$ cat config.mk
export PLATFORM = ihp-sg13g2
export DESIGN_NAME = inst_fetch
export DESIGN_NICKNAME = d
export VERILOG_FILES = /design/src/rtl/inst_fetch.sv
export SDC_FILE = /design/constraint.sdc
export NUM_CORES = 1
export LEC_CHECK = 0
export BUFFER_PORTS_ARGS = -buffer_cell sg13g2_buf_4
export CORE_ASPECT_RATIO = 1.4
export CORE_MARGIN = 20
export CORE_UTILIZATION = 51
export CTS_CLUSTER_SIZE = 5
export DETAILED_ROUTE_END_ITERATION = 6
export GPL_ROUTABILITY_DRIVEN = 1
export PLACE_DENSITY_LB_ADDON = 0.3
export SLEW_MARGIN = 10
export SYNTH_ARGS = -nofsm -noshare
export SYNTH_HDL_FRONTEND = slang
export SYNTH_SLANG_ARGS = --single-unit
export TNS_END_PERCENT = 50
$ cat constraint.sdc
create_clock -name clk -period 1.5 [get_ports clk]
set_clock_uncertainty 0.15 [all_clocks]
set_input_delay 0.15 -clock clk [delete_from_list [all_inputs] [get_ports clk]]
set_output_delay 0.15 -clock clk [all_outputs]
set_load 0.01 [all_outputs]
$ cat src/rtl/inst_fetch.sv
// Instruction fetch front end: issues PC reads to instruction memory on a credit basis and
// buffers returned words in an in-order FIFO. Flush discards buffered and in-flight fetches.
module inst_fetch #(
  parameter int DEPTH = 2
) (
  input  logic        clk,
  input  logic        rst,
  input  logic [31:0] pc_in,
  input  logic        pc_valid,
  output logic        pc_ready,
  input  logic        flush,
  output logic        imem_req,
  output logic [31:0] imem_addr,
  input  logic        imem_rvalid,
  input  logic [31:0] imem_rdata,
  output logic        inst_valid,
  input  logic        inst_ready,
  output logic [31:0] inst_out,
  output logic [31:0] inst_pc
);

  localparam int PTR_W = (DEPTH > 1) ? $clog2(DEPTH) : 1;
  localparam int CNT_W = PTR_W + 1;
  localparam logic [CNT_W:0] DEPTH_C = (CNT_W + 1)'(DEPTH);

  logic [CNT_W-1:0] outstanding;
  logic [CNT_W-1:0] drop_cnt;
  logic [CNT_W-1:0] fifo_count;
  logic [PTR_W-1:0] tag_wr;
  logic [PTR_W-1:0] tag_rd;
  logic [PTR_W-1:0] fifo_wr;
  logic [PTR_W-1:0] fifo_rd;

  logic [31:0] tag_mem   [DEPTH];
  logic [31:0] fifo_pc   [DEPTH];
  logic [31:0] fifo_word [DEPTH];

  logic accept;
  logic resp;
  logic push;
  logic pop;

  // Credits cover both buffered words and requests still in flight, so the FIFO cannot overflow.
  assign pc_ready  = rst & ~flush & (({1'b0, fifo_count} + {1'b0, outstanding}) < DEPTH_C);
  assign accept    = pc_valid & pc_ready;
  assign imem_req  = accept;
  assign imem_addr = accept ? pc_in : 32'd0;

  assign resp = imem_rvalid & (outstanding != '0);
  assign push = rst & resp & ~flush & (drop_cnt == '0);

  assign inst_valid = rst & (fifo_count != '0);
  assign inst_out   = inst_valid ? fifo_word[fifo_rd] : 32'd0;
  assign inst_pc    = inst_valid ? fifo_pc[fifo_rd] : 32'd0;
  assign pop        = inst_valid & inst_ready & ~flush;

  always_ff @(posedge clk) begin
    if (!rst) begin
      outstanding <= '0;
      drop_cnt    <= '0;
      fifo_count  <= '0;
      tag_wr      <= '0;
      tag_rd      <= '0;
      fifo_wr     <= '0;
      fifo_rd     <= '0;
    end else begin
      case ({accept, resp})
        2'b10:   outstanding <= outstanding + CNT_W'(1);
        2'b01:   outstanding <= outstanding - CNT_W'(1);
        default: outstanding <= outstanding;
      endcase
      if (accept) tag_wr <= tag_wr + PTR_W'(1);
      if (resp)   tag_rd <= tag_rd + PTR_W'(1);

      if (flush) begin
        // Everything still in flight after this edge must be dropped on return.
        drop_cnt   <= resp ? (outstanding - CNT_W'(1)) : outstanding;
        fifo_count <= '0;
        fifo_wr    <= '0;
        fifo_rd    <= '0;
      end else begin
        if (resp && drop_cnt != '0) drop_cnt <= drop_cnt - CNT_W'(1);
        if (push) fifo_wr <= fifo_wr + PTR_W'(1);
        if (pop)  fifo_rd <= fifo_rd + PTR_W'(1);
        case ({push, pop})
          2'b10:   fifo_count <= fifo_count + CNT_W'(1);
          2'b01:   fifo_count <= fifo_count - CNT_W'(1);
          default: fifo_count <= fifo_count;
        endcase
      end
    end
  end

  // Storage arrays carry no reset; validity is tracked by the pointers and counts above.
  always_ff @(posedge clk) begin
    if (accept) tag_mem[tag_wr] <= pc_in;
    if (push) begin
      fifo_pc[fifo_wr]   <= tag_mem[tag_rd];
      fifo_word[fifo_wr] <= imem_rdata;
    end
  end

endmodule

# ---- Yosys cells after proc, flatten, opt, wreduce, memory -nomap -nowiden
# Memory sizes are Yosys's and may differ from the RTL's. A register that Yosys moved wholly into a read port is not among the register bits.
# Cells that the tools add are included.
dict set report word_totals {
  n_memories 3
  latchBits 0
  mem_bits_ro 0
  ff_bits 10
  input_bits 70
  mem_bits_rw 192
}
# memory depth width rd rd_clocked_by_memory_dff write_ports line_no
set memory_table {}
lappend memory_table {fifo_pc 2 32 1 1 1 35} ;# logic [31:0] fifo_pc [DEPTH];
lappend memory_table {fifo_word 2 32 1 1 1 36} ;# logic [31:0] fifo_word [DEPTH];
lappend memory_table {tag_mem 2 32 1 1 1 34} ;# logic [31:0] tag_mem [DEPTH];
dict set report classes {
  n_reduce_logical 9
  bitwise_logic 12
  div 0
  multipliers 0
  muxes 18
  eq_ne 4
  magnitude_cmp 1
  n_addsub 10
  n_shift 0
}
# op n
set op_table {}
lappend op_table {{two-way mux 32 bit} 3}
lappend op_table {{nonzero test 2 bit} 6}
lappend op_table {{bitwise AND 1 bit} 10}
lappend op_table {{two-way mux 1 bit} 10}
lappend op_table {{case mux 2 bit (2 select lines)} 2}
lappend op_table {{two-way mux 2 bit} 3}
lappend op_table {{subtractor 2 x 1 -> 2 bit, second input constant} 3}
lappend op_table {{adder 1 bit, second input constant} 4}
lappend op_table {{adder 2 x 1 -> 2 bit, second input constant} 2}
lappend op_table {{equality test 2 x 1 -> 1 bit, second input constant} 2}
lappend op_table {{equality test 2 bit, second input constant} 2}
lappend op_table {{adder 2 x 2 -> 3 bit} 1}
lappend op_table {{< comparator 3 x 2 -> 1 bit, second input constant} 1}
lappend op_table {{zero test 2 bit} 1}
lappend op_table {{NOT 1 bit} 2}
lappend op_table {{OR reduction 2 bit} 1}
lappend op_table {{logical AND 1 bit} 1}

# ---- Longest topological paths before layout
# Gate-level depths: netlist of run 1.
dict set report logic_depth {
  word_depth 7
  ltp_mapped 8
  ltp_nobuf 4
}

# ---- Worst setup path after synthesis of run 1
# No wires, ideal clock.
dict set report synth_timing {
  path_type {input-to-reg}
  start {input port flush}
  end {memory fifo_pc[0][10]}
  path_buffers 4
  cell_stages 8
  setup_time_ns 0.122
  t_arrival_ns 1.188
  path_slack_ns 0.040
  path_cell_list {buf_16 nand2b_2 buf_8 nor4_2 nor2b_2 buf_16 buf_16 mux2_1}
}
dict set report synth_via {
  elab_chain_len 5
}
# element line_no
set synth_lines {}
lappend synth_lines {{start: declaration} 11} ;# input logic flush,
lappend synth_lines {{NOT 1 bit} 50} ;# assign push = rst & resp & ~flush & (drop_cnt == '0);
lappend synth_lines {{bitwise AND 1 bit (2 in series)} 50}
lappend synth_lines {{two-way mux 1 bit} 97} ;# if (push) begin
lappend synth_lines {{two-way mux 1 bit (implied by the code)} 98} ;# fifo_pc[fifo_wr] <= tag_mem[tag_rd];
lappend synth_lines {{end: declaration} 35}
# Every way passes these cells.

# ---- Final worst setup path of run 1
dict set report layout_timing {
  start {register fifo_count[0]}
  end {output port imem_addr[24]}
}
dict set report layout_via {
  elab_chain_len 5
}
# element line_no
set layout_lines {}
lappend layout_lines {{start: declaration} 28} ;# logic [CNT_W-1:0] fifo_count;
lappend layout_lines {{start signal: assignment} 86} ;# 2'b10: fifo_count <= fifo_count + CNT_W'(1);
lappend layout_lines {{start signal: assignment} 87} ;# 2'b01: fifo_count <= fifo_count - CNT_W'(1);
lappend layout_lines {{start signal: assignment} 88} ;# default: fifo_count <= fifo_count;
lappend layout_lines {{adder 2 x 2 -> 3 bit} 44} ;# assign pc_ready = rst & ~flush & (({1'b0, fifo_count} + {1'b0, outstanding}) < DEPTH_C);
lappend layout_lines {{< comparator 3 x 2 -> 1 bit} 44}
lappend layout_lines {{bitwise AND 1 bit} 44}
lappend layout_lines {{bitwise AND 1 bit} 45} ;# assign accept = pc_valid & pc_ready;
lappend layout_lines {{two-way mux 32 bit} 47} ;# assign imem_addr = accept ? pc_in : 32'd0;
lappend layout_lines {{end: declaration} 13} ;# output logic [31:0] imem_addr,
# Every way passes these cells.

==> out/qor.txt, run 1 <==
Worst r2r src - fifo_count[0]
Worst hold slack - 0.0644 ns
# DRC - 0
Initial core utilization - 52.1%
Final core utilization - 79.9%
CTS tree - built
Largest net degree at the start of global routing - 9
Final WS setup - -0.0822 ns
Initial DRC count - 319
IO Port Bufs - 168
Fill count - 1,117
Reg2Reg Depth - 9
Syn Std Cell Area - 17,600 sq um
Dpl cell area - 21,600 sq um
Number of CTS-inserted buffers - 50
ANT nets after route - 0
Worst Path Arrival - 1.28 ns
Critical Path RT - 1.20 ns
Failing checks - setup timing
Final hold violations - 0
Overflow after GRT - 0
Pins over their fanout limit - 0
Syn-to-layout area delta - 53.2%
DR vias/cell - 5.25
Hold_sp - rst
Longest Clk Path Bufs - 3
Vias in the first global route - 7,467
Final HPWL DP - 24,700 microns
Final setup fails - 73
Sink Count - 204
Hold Crit Class - in2reg
Max-capacitance violation count - 0
Finished layout cell area - 26,900 sq um
Minimum clock period - 1.58 ns
Clock root buffer - buf_8
First-pass GRT wire length - 53,900 microns
Worst-margin pin slew - 0.246 ns
Via count - 7,017
Site row count - 57
Antenna diodes - 0
Multi-input gate area - 6900 sq um
Post-Syn Instances - 771
IO Pins - 169
FF-to-FF End - tag_mem[1][3]
CP Max Fanout - 5
Wirelength, routed - 37,700 microns
Unique masters post-synth - 28
Maximum clock rate - 632 MHz
Final Max Slew Viols - 0
Die X - 197 microns
Nets - 1,400
Die area - 51,100 sq um
Clock transition at path regs - 0.02 ns
Register area - 10,000 sq um
Synthesis Warnings - 1
Syn_area_per_cell - 22.8 sq um
Hold EP - fifo_wr
Final Cycle Share - 105%
Share of cells above drive strength 1 - 28.5%
Clock network latency to the later pin of the worst-skew pair - 0.30 ns
Unrepaired setup endpoints after global routing - true
Gr usage total - 9.06%
Startpoint type of the worst setup path - flip-flop
Gpl congestion - 0.545
Drt wl/cell - 28.2 microns
Slew HR - 90.2%
PwrDens - 623 nW/um^2
Critical path capture point type - primary output
Die H - 260 microns
First-pass iteration count of the detailed router - 4
Htree depth - 3
Crit Path Class - reg2out
Initial antenna violation count - 0
Outcome - complete, but fails checks
Tot Pwr - 16.8 mW
Most frequent cells in the layout - 224 x mux2_1, 204 x tiehi, 200 x dfrbpq_1, 131 x buf_4, 91 x buf_8
Commonest non-fill, non-tap cell in the layout - mux2_1
Well Taps - 0
Reg2Reg Setup Slack - 0.03 ns
Sequential area share after synthesis - 56.9%
P_leak - 738 nW
Worst Hold Depth - 4
Max VDD drop - 10,400 uV
#FFs+latches synth - 204
Core Region - 33,700 sq um
## sequential cells by signal, summed over array words and instances (netlist names), named ones only
signal and count:
fifo_pc 64, fifo_word 64, tag_mem 64, drop_cnt 2, fifo_count 2, outstanding 2
fifo_rd 1, fifo_wr 1, tag_rd 1, tag_wr 1
## layout make-up
class | count | share of cell area, %
Tie cell | 204 | 5.50
Multi-Input combinational cell | 505 | 25.6
Clock buffer | 57 | 8.88
Clock inverter | 1 | 0.0202
Sequential cell | 204 | 37.1
Timing Repair Buffer | 359 | 22.7
Inverter | 6 | 0.121
## report_power, final
part	total (mW)	switching (mW)	internal [mW]
Sequential	8.56	0.254	8.31
Combinational	1.19	0.454	0.738
Clock	7.03	1.98	5.05
## Yosys cell counts
library cell  count  area share [%]
nand2_2           1           0.062
inv_1             6            0.19
dfrbpq_1        204              57
xor2_1            3            0.25
nor2b_2           1           0.072
and2_1           34             1.8
o21ai_1           4            0.21
nand2b_2          1           0.083
buf_2             9            0.46
and4_1            1           0.083
nor4_1            1           0.062
nand3_1           1           0.052
or2_1             2            0.10
nand2b_1         68             3.5
buf_8             2            0.27
nor2b_1           6            0.31
a22oi_1           3            0.19
a21oi_1          69             3.6
buf_16           14             3.6
nor2_1           12            0.50
buf_1            29             1.2
nor4_2            2            0.25
xnor2_1           3            0.25
tiehi             1           0.041
buf_4             1           0.083
nor3_1            2            0.10
nand2_1          67             2.8
mux2_1          224              23
## metrics by stage
stage | TNS (ns) | setup slack [ns] | instances
4_1_cts | -2.63 | -0.110 | 1326
6_report | -2.16 | -0.0822 | 1336
5_1_grt | -10.72 | -0.192 | 1336
3_5_place_dp | -0.00176 | -0.00172 | 1179
3_3_place_gp | 0 | 0.0292 | 1179
2_1_floorplan | 0 | 0.0401 | 974
## worst max-delay path by stage
stage               cells past startpoint             end           from  slack, ns
detailed placement                      7  fifo_pc[1][10]          flush     -0.002
finish                                  8   imem_addr[24]  fifo_count[0]      -0.08
global route                            8   imem_addr[24]  fifo_count[0]      -0.19
global placement                        7  fifo_pc[1][19]          flush       0.03
floorplan                               8  fifo_pc[0][10]          flush       0.04
CTS                                     7   imem_addr[27]  fifo_count[1]      -0.11
## routing by layer
metal	track usage, %	vias up	part of all wire, %	routed length, microns
Metal1	-	3737	-	-
Metal2	24.5	3171	60	22800
Metal3	13.0	109	38	14300
Metal4	0	0	1.6	590
Metal5	0	-	0	0
## critical path: stages, from the launching register on
cell	delay (ns)
dfrbpq_2	0.19
buf_1	0.07
and2_2	0.08
nor4_2	0.10
buf_4	0.15
buf_16	0.09
buf_8	0.07
and2_1	0.11
buf_4	0.11
## logic make-up (layout without fill, tap and decap cells)
| logic type | Yosys count | count (layout) | synth area share [%] |
|---|---|---|---|
| AOI/OAI and AO/OA | 76 | 76 | 3.95 |
| muxes | 224 | 224 | 23.1 |
| buffers and inverters | 61 | 423 | 5.81 |
| and+or+nand+nor | 199 | 199 | 9.70 |
| other | 1 | 204 | 0.0413 |
| xor gates and xnor gates | 6 | 6 | 0.496 |
| DFF | 204 | 204 | 56.9 |
## timing repair
item,in CTS,in global routing
gates resized for setup,119,88
hold endpoints to repair,138,0
setup endpoints to repair,93,205
setup buffers,21,15
hold buffers,68,0
pin swaps,14,10
No activity file was read; power rests on OpenSTA's default activity.
==> run 2, diff against run 1 <==
--- a/config.mk
+++ b/config.mk
@@ -5,7 +5,7 @@
 export SDC_FILE = /design/constraint.sdc
 export NUM_CORES = 1
 export LEC_CHECK = 0
-export BUFFER_PORTS_ARGS = -buffer_cell sg13g2_buf_4
+export BUFFER_PORTS_ARGS = -buffer_cell sg13g2_buf_2
 export CORE_ASPECT_RATIO = 1.4
 export CORE_MARGIN = 20
 export CORE_UTILIZATION = 51
@@ -13,6 +13,7 @@
 export DETAILED_ROUTE_END_ITERATION = 6
 export GPL_ROUTABILITY_DRIVEN = 1
 export PLACE_DENSITY_LB_ADDON = 0.3
+export SKIP_CTS_REPAIR_TIMING = 1
 export SLEW_MARGIN = 10
 export SYNTH_ARGS = -nofsm -noshare
 export SYNTH_HDL_FRONTEND = slang
==> out/qor.txt, run 2 (same netlist as run 1, synthesis figures left out) <==
Worst Path Arrival - 1.31 ns (+0.03 ns)
Final hold violations - 0 (unchanged)
Fill count - 1,242 (+11%)
Overflow after GRT - 0 (unchanged)
Commonest non-fill, non-tap cell in the layout - mux2_1
Outcome - complete, but fails checks
Final Max Slew Viols - 0 (unchanged)
Final std cells w/o fill - 1,340 (+0.30%)
Critical Path RT - 1.20 ns (about the same)
Failing checks - setup timing
Maximum clock rate - 623 MHz (-1.5%)
Clock root buffer - buf_8
Proportion of power drawn by combinational gates - 6.6% (-0.5 points)
Longest Clk Path Bufs - 3 (unchanged)
Share of cells above drive strength 1 - 26.8% (-1.7 points)
ANT nets after route - 0 (unchanged)
Initial DRC count - 232 (-27%)
# DRC - 0 (unchanged)
Die X - 197 microns (unchanged)
Critical path capture point type - primary output
Worst-margin pin slew - 0.211 ns (-0.0348 ns)
P_int - 14.0 mW (-0.40%)
Htree depth - 3 (unchanged)
First-pass GRT wire length - 48,500 microns (-10%)
Part of the power in registers - 51.3% (+0.3 points)
Worst Hold Depth - 4 (unchanged)
Startpoint type of the worst setup path - flip-flop
Initial core utilization - 52.1% (unchanged)
Sw Share - 15.7% (-0.25 points)
Wirelength, routed - 34,900 microns (-7.3%)
Gr usage total - 8.13% (-0.93 points)
Pre-CTS worst setup slack - -0.260 ns (-0.258 ns)
Crit Path Class - reg2out
Die area - 51,100 sq um (unchanged)
Slowest cell on crit path - dfrbpq_2
Max VDD drop - 9950 uV (-4.6%)
Unrepaired setup endpoints after global routing - true
Initial antenna violation count - 0 (unchanged)
DR vias/cell - 5.09 (-3.2%)
Final WS setup - -0.106 ns (-0.0241 ns)
Final setup fails - 33 (-55%)
Final HPWL DP - 24,500 microns (-0.93%)
Max-capacitance violation count - 0 (unchanged)
Drt wl/cell - 26.1 microns (-7.5%)
Final core utilization - 75.2% (-4.6 points)
Core Region - 33,700 sq um (unchanged)
Worst hold slack - 0.00906 ns (-0.0554 ns)
CP Max Fanout - 8 (+3)
IO Port Bufs - 168 (unchanged)
P_leak - 780 nW (+5.6%)
Largest net degree at the start of global routing - 9 (unchanged)
Vias in the first global route - 7,064 (-5.4%)
Gpl congestion - 0.546 (+0.11%)
Antenna diodes - 0 (unchanged)
Syn-to-layout area delta - 44.4%
Reg2Reg Depth - 8 (-1)
PwrDens - 657 nW/um^2 (+5.4%)
Via count - 6,816 (-2.9%)
Minimum clock period - 1.61 ns (+0.0241 ns)
Worst path cell trace - buf_8 > and2_1 > nor4_2 > buf_4 > buf_16 > buf_4 > and2_1 > buf_2
Most frequent cells in the layout - 224 x mux2_1, 204 x tiehi, 199 x dfrbpq_1, 185 x buf_2, 68 x nand2b_1
Sink Count - 204 (unchanged)
Largest registers - fifo_pc x64, fifo_word x64, tag_mem x64
Die H - 260 microns (unchanged)
Number of CTS-inserted buffers - 50 (unchanged)
Pins over their fanout limit - 0 (unchanged)
Clock transition at path regs - 0.02 ns (about the same)
Hold Crit Class - in2reg
Clock network latency to the later pin of the worst-skew pair - 0.31 ns (about the same)
Tot Pwr - 16.7 mW (-0.70%)
Final Cycle Share - 107% (+1.6 points)
Clock share of power - 42.0% (about the same)
Placed cell count - 1,196 (+1.4%)
Switching Power - 2.62 mW (-2.3%)
IO Pins - 169 (unchanged)
CTS tree - built
Nets - 1,404 (+0.29%)
Site row count - 57 (unchanged)
First-pass iteration count of the detailed router - 4 (unchanged)
Slew HR - 91.6% (+1.4 points)
Well Taps - 0 (unchanged)
Max incr delay on CP - 0.19 ns (about the same)
==> run 2: changes by cell type in the layout (fill, tap and decap cells not counted), sizes merged <==
cell | before | now
buf | 348 | 354
dlygate4sd3 | 68 | 66
==> run 2: power groups by stage <==
stage	combinational [mW]	clock [mW]	sequential [mW]
floorplan	0.709	0	8.51
global placement	0.891	0	8.58
detailed placement	0.915	0	8.60
CTS	0.926	7.03	8.56
global route	1.21	7.24	8.61
finish	1.11	7.00	8.55
==> run 2: through the flow <==
stage | area (sq um) | TNS, ns
after global placement | 20800 | 0
after global routing | 25400 | -6.62
final | 25400 | -2.34
after floorplan | 19000 | 0
after CTS | 23300 | -15.44
after detailed placement | 20900 | -2.14
==> run 2: area by class of cell <==
cell class | count | area [sq um] | share of cell area (%)
sequential | 204 | 10000 | 39.4
multi-input combinational | 505 | 6810 | 26.8
timing repair buffer | 363 | 4650 | 18.3
clock buffer | 57 | 2390 | 9.42
tie | 204 | 1480 | 5.84
inverter | 6 | 32.7 | 0.129
clock inverter | 1 | 5.44 | 0.0215
==> run 2: per-layer routing <==
| metal | GRT usage (%) | wire (microns) |
|---|---|---|
| Metal3 | 12.7 | 14200 |
| Metal2 | 20.7 | 20500 |
| Metal4 | 0 | 261 |
| Metal5 | 0 | 0 |
==> run 2: final timing paths <==
kind	from	endpoint	slack, ns
setup / recovery	outstanding[0]	imem_addr[14]	-0.11
hold / removal	imem_rvalid	drop_cnt[0]	0.009
setup reg to reg	outstanding[0]	fifo_word[0][16]	0.04
hold reg to reg	tag_mem[0][14]	tag_mem[0][14]	0.16
==> run 2: worst max-delay path, delay by kind of cell (launching register included) <==
| family | cells | cell delay (ns) |
|---|---|---|
| buf+inv | 5 | 0.50 |
| flops | 1 | 0.19 |
| simple gates | 3 | 0.32 |
==> run 3, diff against run 2 <==
--- a/config.mk
+++ b/config.mk
@@ -6,9 +6,11 @@
 export NUM_CORES = 1
 export LEC_CHECK = 0
 export BUFFER_PORTS_ARGS = -buffer_cell sg13g2_buf_2
+export CELL_PAD_IN_SITES_DETAIL_PLACEMENT = 1
+export CELL_PAD_IN_SITES_GLOBAL_PLACEMENT = 2
 export CORE_ASPECT_RATIO = 1.4
 export CORE_MARGIN = 20
-export CORE_UTILIZATION = 51
+export CORE_UTILIZATION = 37
 export CTS_CLUSTER_SIZE = 5
 export DETAILED_ROUTE_END_ITERATION = 6
 export GPL_ROUTABILITY_DRIVEN = 1
==> out/qor.txt, run 3 (same netlist as run 1, synthesis figures left out) <==
Crit path top cell by count - buf_8
Final Max Slew Viols - 0 (unchanged)
Startpoint type of the worst setup path - flip-flop
Site row count - 67 (+18%)
Failing checks - setup timing
First-pass iteration count of the detailed router - 4 (unchanged)
Pre-CTS worst setup slack - -0.203 ns (+0.0563 ns)
Slew HR - 91.1% (-0.52 points)
Crit Path Class - reg2out
Wirelength, routed - 35,700 microns (+2.1%)
Largest net degree at the start of global routing - 9 (unchanged)
Gpl congestion - 0.546 (about the same)
Hold Crit Class - in2reg
Worst-margin pin slew - 0.224 ns (+0.0130 ns)
Syn-to-layout area delta - 44.4% (about the same)
Clock transition at path regs - 0.02 ns (about the same)
Register area - 10,000 sq um (about the same)
Worst r2r src - outstanding[0]
Fill count - 2,777 (+120%)
Final Cycle Share - 110% (+2.8 points)
CP startpoint - outstanding[0]
Share of cells above drive strength 1 - 27.8% (+1.0 points)
Maximum clock rate - 607 MHz (-2.5%)
IO Port Bufs - 168 (unchanged)
Overflow after GRT - 0 (unchanged)
# DRC - 0 (unchanged)
CTS tree - built
Core Region - 46,600 sq um (+38%)
First-pass GRT wire length - 52,300 microns (+7.8%)
Worst Path Arrival - 1.35 ns (+0.04 ns)
Initial core utilization - 37.7% (-14 points)
CP Max Fanout - 8 (unchanged)
Max-capacitance violation count - 0 (unchanged)
Initial DRC count - 205 (-12%)
Largest registers - fifo_pc x64, fifo_word x64, tag_mem x64
Multi-input gate area - 6880 sq um (+1.1%)
Worst path cell trace - buf_8 > and2_2 > nor4_2 > buf_2 > buf_8 > buf_16 > buf_8 > and2_1 > buf_2
Final WS setup - -0.148 ns (-0.0418 ns)
IO Pins - 169 (unchanged)
Max incr delay on CP - 0.19 ns (about the same)
Longest Clk Path Bufs - 3 (unchanged)
Slowest cell on crit path - dfrbpq_2
Initial antenna violation count - 0 (unchanged)
Final HPWL DP - 26,700 microns (+9.1%)
Nets - 1,388 (-1.1%)
Clock root buffer - buf_8
Vias in the first global route - 7,292 (+3.2%)
Via count - 6,583 (-3.4%)
Die H - 298 microns (+15%)
Unrepaired setup endpoints after global routing - true
Number of CTS-inserted buffers - 50 (unchanged)
P_leak - 1440 nW (+85%)
Most frequent cells in the layout - 224 x mux2_1, 204 x tiehi, 200 x dfrbpq_1, 185 x buf_2, 68 x nand2b_1
Pins over their fanout limit - 0 (unchanged)
Well Taps - 0 (unchanged)
Minimum clock period - 1.65 ns (+0.0418 ns)
Htree depth - 3 (unchanged)
Drt wl/cell - 26.9 microns (+3.3%)
Final setup fails - 36 (+9.1%)
Critical path capture point type - primary output
Commonest non-fill, non-tap cell in the layout - mux2_1
Max VDD drop - 11,100 uV (+11%)
Antenna diodes - 0 (unchanged)
Sink Count - 204 (unchanged)
ANT nets after route - 0 (unchanged)
Die X - 224 microns (+14%)
PwrDens - 656 nW/um^2 (about the same)
Final hold violations - 0 (unchanged)
DR vias/cell - 4.97 (-2.3%)
Worst hold slack - 0.0125 ns (+0.00346 ns)
Critical Path RT - 1.20 ns (about the same)
Die area - 66,800 sq um (+31%)
Outcome - complete, but fails checks
Clock network latency to the later pin of the worst-skew pair - 0.31 ns (about the same)
Gr usage total - 6.82% (-1.3 points)
Hold_sp - imem_rvalid
-- run 3: cell types whose count changed in the layout (fill, tap and decap cells not counted), sizes merged --
cell,change
buf,-16
-- run 3: cell type report --
type,count,share of cell area (%)
Tie cell,204,5.83
Multi-Input combinational cell,505,27.1
Clock inverter,1,0.0214
Sequential cell,204,39.4
Inverter,6,0.136
Clock buffer,57,9.42
Timing Repair Buffer,347,18.1
-- run 3: path summary, 6_finish.rpt --
check	endpoint	slack, ns	depth (start not counted)
min reg2reg	tag_mem[1][29]	0.16	1
max reg2reg	tag_mem[1][1]	0.08	9
min	drop_cnt[0]	0.01	4
max	imem_addr[11]	-0.15	9
-- run 3: per-layer routing --
| metal | up-vias | share of wire (%) | routed length, microns | track usage, % |
|---|---|---|---|---|
| Metal1 | 3706 | - | - | - |
| Metal4 | 0 | 0.74 | 264 | 0 |
| Metal5 | - | 0 | 0 | 0 |
| Metal2 | 2859 | 59 | 20900 | 17.8 |
| Metal3 | 18 | 41 | 14500 | 10.3 |
-- run 3: report_power, final --
group	switching [mW]	total, mW	internal, mW
logic	0.419	1.09	0.671
registers	0.234	8.54	8.31
clock network	1.98	7.03	5.05
total	2.63	16.7	14.0
-- run 3: metrics by stage --
step	power, mW	instance area, sq um	setup TNS (ns)	instances	util (%)
2_1_floorplan	9.21	19000	0	974	-
6_report	16.7	25400	-3.61	1324	54.5
4_1_cts	16.6	23100	-21.36	1246	49.6
3_3_place_gp	9.47	20700	0	1187	44.4
5_1_grt	17.1	25400	-11.34	1324	54.5
3_5_place_dp	9.52	20700	-2.96	1188	44.4
-- run 3: critical path: cells and delay by family, from the launching register on --
family / cells / cell delay, ns
flip-flops: 1 / 0.19
buffers and inverters: 6 / 0.54
AND/OR/NAND/NOR: 3 / 0.32
